File: src/rtl/alu_seq.sv
// Handshaked ALU with registered result/flags and optional iterative MUL/DIVU/REMU.
// Define ALU_MULDIV_EN to build the multi-cycle multiply/divide datapath.
module alu_seq #(
    parameter int WIDTH = 32
) (
    input  logic             clk,
    input  logic             rst_n,
    input  logic             in_valid,
    output logic             in_ready,
    input  logic [WIDTH-1:0] op_a,
    input  logic [WIDTH-1:0] op_b,
    input  logic [3:0]       opcode,
    output logic             out_valid,
    input  logic             out_ready,
    output logic [WIDTH-1:0] result,
    output logic             zero,
    output logic             negative,
    output logic             carry,
    output logic             overflow,
    output logic             illegal
);
    localparam int SHW = $clog2(WIDTH);

    typedef enum logic [1:0] {IDLE, BUSY, DONE} state_t;

    state_t           state, state_next;
    logic             accept, multi;
    logic [SHW-1:0]   sh;
    logic [WIDTH-1:0] alu_res;
    logic             alu_c, alu_v, alu_ill;

`ifdef ALU_MULDIV_EN
    logic [WIDTH-1:0] hi_q, lo_q, opnd_q, hi_n, lo_n, md_res;
    logic [WIDTH:0]   md_sum, md_rem;
    logic [SHW-1:0]   cnt_q;
    logic             mul_q, rem_q, md_c;
`endif

    assign sh        = op_b[SHW-1:0];
    assign out_valid = (state == DONE);

    always_comb begin
        multi = 1'b0;
`ifdef ALU_MULDIV_EN
        multi = (opcode == 4'd9) || (opcode == 4'd10) || (opcode == 4'd11);
`endif
    end

    always_ff @(posedge clk or negedge rst_n) begin
        if (!rst_n) state <= IDLE;
        else        state <= state_next;
    end

    always_comb begin
        state_next = state;
        in_ready   = (state == IDLE) || (state == DONE && out_ready);
        accept     = in_valid && in_ready;
        case (state)
            IDLE: if (accept) state_next = multi ? BUSY : DONE;
            BUSY: begin
`ifdef ALU_MULDIV_EN
                if (cnt_q == '0) state_next = DONE;
`endif
            end
            DONE: begin
                if (accept)         state_next = multi ? BUSY : DONE;
                else if (out_ready) state_next = IDLE;
            end
            default: state_next = IDLE;
        endcase
    end

    // Shifts keep one extra bit beside the word so the last bit out lands in alu_c.
    always_comb begin
        alu_res = '0;
        alu_c   = 1'b0;
        alu_v   = 1'b0;
        alu_ill = 1'b0;
        case (opcode)
            4'd0: begin
                {alu_c, alu_res} = {1'b0, op_a} + {1'b0, op_b};
                alu_v = (op_a[WIDTH-1] == op_b[WIDTH-1]) && (alu_res[WIDTH-1] != op_a[WIDTH-1]);
            end
            4'd1: begin
                alu_res = op_a - op_b;
                alu_c   = op_a < op_b;
                alu_v   = (op_a[WIDTH-1] != op_b[WIDTH-1]) && (alu_res[WIDTH-1] != op_a[WIDTH-1]);
            end
            4'd2: alu_res = op_a & op_b;
            4'd3: alu_res = op_a | op_b;
            4'd4: alu_res = op_a ^ op_b;
            4'd5: alu_res = ~op_a;
            4'd6: {alu_c, alu_res} = {1'b0, op_a} << sh;
            4'd7: {alu_res, alu_c} = {op_a, 1'b0} >> sh;
            4'd8: {alu_res, alu_c} = $signed({op_a, 1'b0}) >>> sh;
            default: alu_ill = 1'b1;
        endcase
    end

`ifdef ALU_MULDIV_EN
    // One shift-add or restoring-division step; divide by zero naturally yields all-ones / op_a.
    always_comb begin
        md_sum = {1'b0, hi_q} + (lo_q[0] ? {1'b0, opnd_q} : '0);
        md_rem = {hi_q, lo_q[WIDTH-1]};
        if (mul_q) begin
            hi_n = md_sum[WIDTH:1];
            lo_n = {md_sum[0], lo_q[WIDTH-1:1]};
        end else if (md_rem >= {1'b0, opnd_q}) begin
            hi_n = WIDTH'(md_rem - {1'b0, opnd_q});
            lo_n = {lo_q[WIDTH-2:0], 1'b1};
        end else begin
            hi_n = md_rem[WIDTH-1:0];
            lo_n = {lo_q[WIDTH-2:0], 1'b0};
        end
        md_res = (mul_q || !rem_q) ? lo_n : hi_n;
        md_c   = mul_q ? (hi_n != '0) : (opnd_q == '0);
    end
`endif

    always_ff @(posedge clk or negedge rst_n) begin
        if (!rst_n) begin
            result   <= '0;
            zero     <= 1'b0;
            negative <= 1'b0;
            carry    <= 1'b0;
            overflow <= 1'b0;
            illegal  <= 1'b0;
`ifdef ALU_MULDIV_EN
            hi_q   <= '0;
            lo_q   <= '0;
            opnd_q <= '0;
            cnt_q  <= '0;
            mul_q  <= 1'b0;
            rem_q  <= 1'b0;
`endif
        end else begin
            if (accept && !multi) begin
                result   <= alu_res;
                zero     <= (alu_res == '0);
                negative <= alu_res[WIDTH-1];
                carry    <= alu_c;
                overflow <= alu_v;
                illegal  <= alu_ill;
            end
`ifdef ALU_MULDIV_EN
            if (accept && multi) begin
                hi_q   <= '0;
                lo_q   <= op_a;
                opnd_q <= op_b;
                cnt_q  <= SHW'(WIDTH - 1);
                mul_q  <= (opcode == 4'd9);
                rem_q  <= (opcode == 4'd11);
            end else if (state == BUSY) begin
                hi_q <= hi_n;
                lo_q <= lo_n;
                if (cnt_q == '0) begin
                    result   <= md_res;
                    zero     <= (md_res == '0);
                    negative <= md_res[WIDTH-1];
                    carry    <= md_c;
                    overflow <= 1'b0;
                    illegal  <= 1'b0;
                end else begin
                    cnt_q <= cnt_q - 1'b1;
                end
            end
`endif
        end
    end
endmodule

File: config.mk
export PLATFORM = asap7
export DESIGN_NAME = alu_seq
export DESIGN_NICKNAME = d
export VERILOG_FILES = /design/src/rtl/alu_seq.sv
export SDC_FILE = /design/constraint.sdc
export NUM_CORES = 1
export LEC_CHECK = 0
export ABC_CLOCK_PERIOD_IN_PS = 570
export BUFFER_PORTS_ARGS = -buffer_cell BUFx3_ASAP7_75t_R
export CAP_MARGIN = 10
export CORE_UTILIZATION = 55
export CORNER = BC
export CTS_CLUSTER_SIZE = 8
export DETAILED_ROUTE_END_ITERATION = 12
export PLACE_DENSITY = 0.76
export SYNTH_ARGS = -nofsm -noshare
export SYNTH_HDL_FRONTEND = slang
export SYNTH_SLANG_ARGS = --single-unit
export TNS_END_PERCENT = 50
File: constraint.sdc
# times in ps, capacitances in fF
create_clock -name clk -period 570 [get_ports clk]
set_clock_uncertainty 5 [all_clocks]
set_input_delay 28.5 -clock clk [delete_from_list [all_inputs] [get_ports clk]]
set_output_delay 28.5 -clock clk [all_outputs]
set_load 5 [all_outputs]
==> impl_metrics.ini <==
[flow_run]
cap_violations = 0

[timing]
whs_ps = 8.612
period_needed_ps = 428.8
setup_viol = 0
setup_tns_ps = 0
relSlewSlack_pct = 33.75
maxSlewViolCount = 0
finalCritPeriodShare_pct = 75.23
rsz0062_at_grt = false
max_freq_mhz = 2332
tightest_slew_ps = 212.0
hold_viol_final = 0

[status]
outcome = finished clean

[layout]
fill_cells = 1898
drive_gt1_share_pct = 44.28
nets = 1822
multiInputGateArea_um2 = 155.4
seqCellArea_um2 = 14.03
syn_to_final_growth_pct = 2.731
diodes = 0
finalNonFillerCells = 1884

[drt]
drtAntennaViolNets = 0
wl_per_cell_um = 3.276
num_vias = 18560
m2_length_mm = 1.834
via_per_inst = 9.853
drc = 0
top_layer_used = M6
totalWireLength_mm = 6.172
drt_iter0_drc = 642
route.m3.wl_mm = 2.874
dr_wl_m4_mm = 1.168
first_pass_iters = 4

[worst_setup_path]
worstPathArrival_ps = 452
end_kind = flip-flop
critPathMaxFanout = 32
cp.required_ps = 593
crit_path_start_kind = input pin
criticalPathCategory = in -> reg

[placed_design]
hpwlAfterDp_mm = 4.850
port-buffer-count = 110
place_congestion = 0.7112
placed_cells = 1873

[floorplan]
die_w_um = 20.46
start_util_pct = 55.43
die_y_um = 20.46
pin_count = 111
rows = 68
die-area_um2 = 418.6
coreArea_um2 = 338.1

[clock_tree]
clk_latency_ps = 41
root_buffer = BUFx4
cts_setup_buffers = 0
htree_num_levels = 2
clkTransAtPathRegs_ps = 16
cts_tree = built
cts.sinks = 37
cts_buffers = 5
cts_buffer_depth = 2

[global_routing]
grt_pass1_vias = 15080
overflow = 0
track_usage_pct = 17.09
grt_pass1_wl_mm = 8.820
grt_max_degree = 61

[logic_synthesis]
synthFlopType = DFFASRHQNx1
syn_area_um2 = 187.4
synth_cell_type_count = 49
yosysTopAreaCellShare_pct = 7.896
ys_async_sr_fraction_pct = 100.0
ys_warn_count = 1
synth_seq_cells = 37
ys_seq_area_share_pct = 7.484
syn_inst = 1733
yosysTopAreaCell = OA21x2
synth_area_leaders = OA21x2 (7.9%), DFFASRHQNx1 (7.5%), AO21x1 (7.0%)
syn_area_per_cell_um2 = 0.1081

[power_and_ir_drop]
p_leak_nw = 126.7
p_per_area_nw_per_um2 = 4186
vdd_drop_max_mv = 1.247

[worst_hold_path]
worstHoldPathType = in -> async
area by class of cell:
class | count | share of cell area [%]
Clock buffer | 7 | 0.3938
Timing Repair Buffer | 125 | 5.710
Multi-Input combinational cell | 1412 | 80.73
Sequential cell | 37 | 7.285
Tie cell | 37 | 0.8406
Tap cell | 136 | 2.060
Inverter | 130 | 2.984
per-stage QoR:
stage	setup slack (ps)	area [µm²]	power (mW)	util, %
finish	141.2	192.5	0.8060	56.95
global placement	129.5	191.5	0.7287	56.64
CTS	169.5	192.5	0.7936	56.93
detailed placement	125.1	191.5	0.7324	56.64
global route	146.2	192.5	0.8215	56.95
floorplan	171.5	189.0	0.6353	-
logic make-up (layout without fill, tap and decap cells):
| family | count (synthesis) | in the layout | share of synthesized area, % |
|---|---|---|---|
| buffers and inverters | 283 | 262 | 9.561 |
| adders and majority gates | 64 | 64 | 4.559 |
| other | 1 | 37 | 0.02334 |
| DFF | 37 | 37 | 7.484 |
| xor gates and xnor gates | 88 | 88 | 7.531 |
| and+or+nand+nor | 590 | 590 | 28.45 |
| AOI/OAI and AO/OA | 670 | 670 | 42.39 |
power breakdown:
group	internal, mW	total, mW	switching [mW]
clock	0.0311	0.0617	0.0306
combinational	0.290	0.633	0.342
sequential	0.105	0.112	0.00617
layout by cell type (no fill, tap or decap), types with 43 or more instances in the layout:
cell type  count
AND2x2       137
OR3x1         66
XNOR2x2       57
BUFx3        119
MAJx2         62
OA21x2       145
OA211x2      111
AO221x1       55
INVx1        126
AND3x1        66
AOI21x1       43
AO21x1       150
NOR2x1        52
NAND2x1      145
OR2x2         50
worst max-delay path, cell delays in order:
cell,delay (ps)
BUFx3,23
BUFx3,40
NOR2x1,67
BUFx3,32
AO222x2,29
OR2x2,18
AND4x1,19
AND4x1,29
AND3x1,19
AND4x1,22
AND5x1,33
AND5x1,32
AO32x2,22
flip-flops by register name, summed over array words and instances (netlist names):
| name | count |
|---|---|
| result | 32 |
| carry | 1 |
| illegal | 1 |
| overflow | 1 |
| state | 1 |
| zero | 1 |
path summary, 6_finish.rpt:
| path | depth (start not counted) | endpoint | slack [ps] | from |
|---|---|---|---|---|
| worst max-delay path | 13 | zero | 141 | op_b[1] |
| worst min-delay path | 3 | result[0] | 9 | rst_n |
| worst max register to register | 9 | zero | 288 | state[1] |
| worst min register to register | 1 | result[31] | 35 | result[31] |
| max in group asynchronous | 3 | result[19] | 522 | rst_n |
| min in group clk | 4 | state[1] | 12 | out_ready |
synthesized netlist by cell type (6+ instances only):
master,count
AO21x1,150
NAND2x1,145
OA21x2,145
AND2x2,137
INVx1,126
BUFx2,121
OA211x2,111
AND3x1,66
OR3x1,66
MAJx2,62
XNOR2x2,57
AO221x1,55
NOR2x1,52
OR2x2,50
AOI21x1,43
AO22x1,37
DFFASRHQNx1,37
XOR2x2,31
AND4x1,29
BUFx3,25
OAI21x1,25
OR4x1,24
AOI22x1,22
AOI221x1,15
AOI211x1,12
AO32x1,10
OA222x2,10
AND5x1,9
AO211x2,8
OA22x2,7
NAND3x1,6
per-layer routing:
layer	vias to the layer above	GRT usage, %
M4	277	6.768
M5	11	4.429
M1	6338	-
M6	0	0
M7	-	0
M3	2143	33.86
M2	9794	38.21
repair_timing:
item / CTS / global route
hold endpoints to repair: 38 / 4
resized for setup: 0 / 0
hold buffers: 3 / 1
Power figures use the tool's default switching activity.
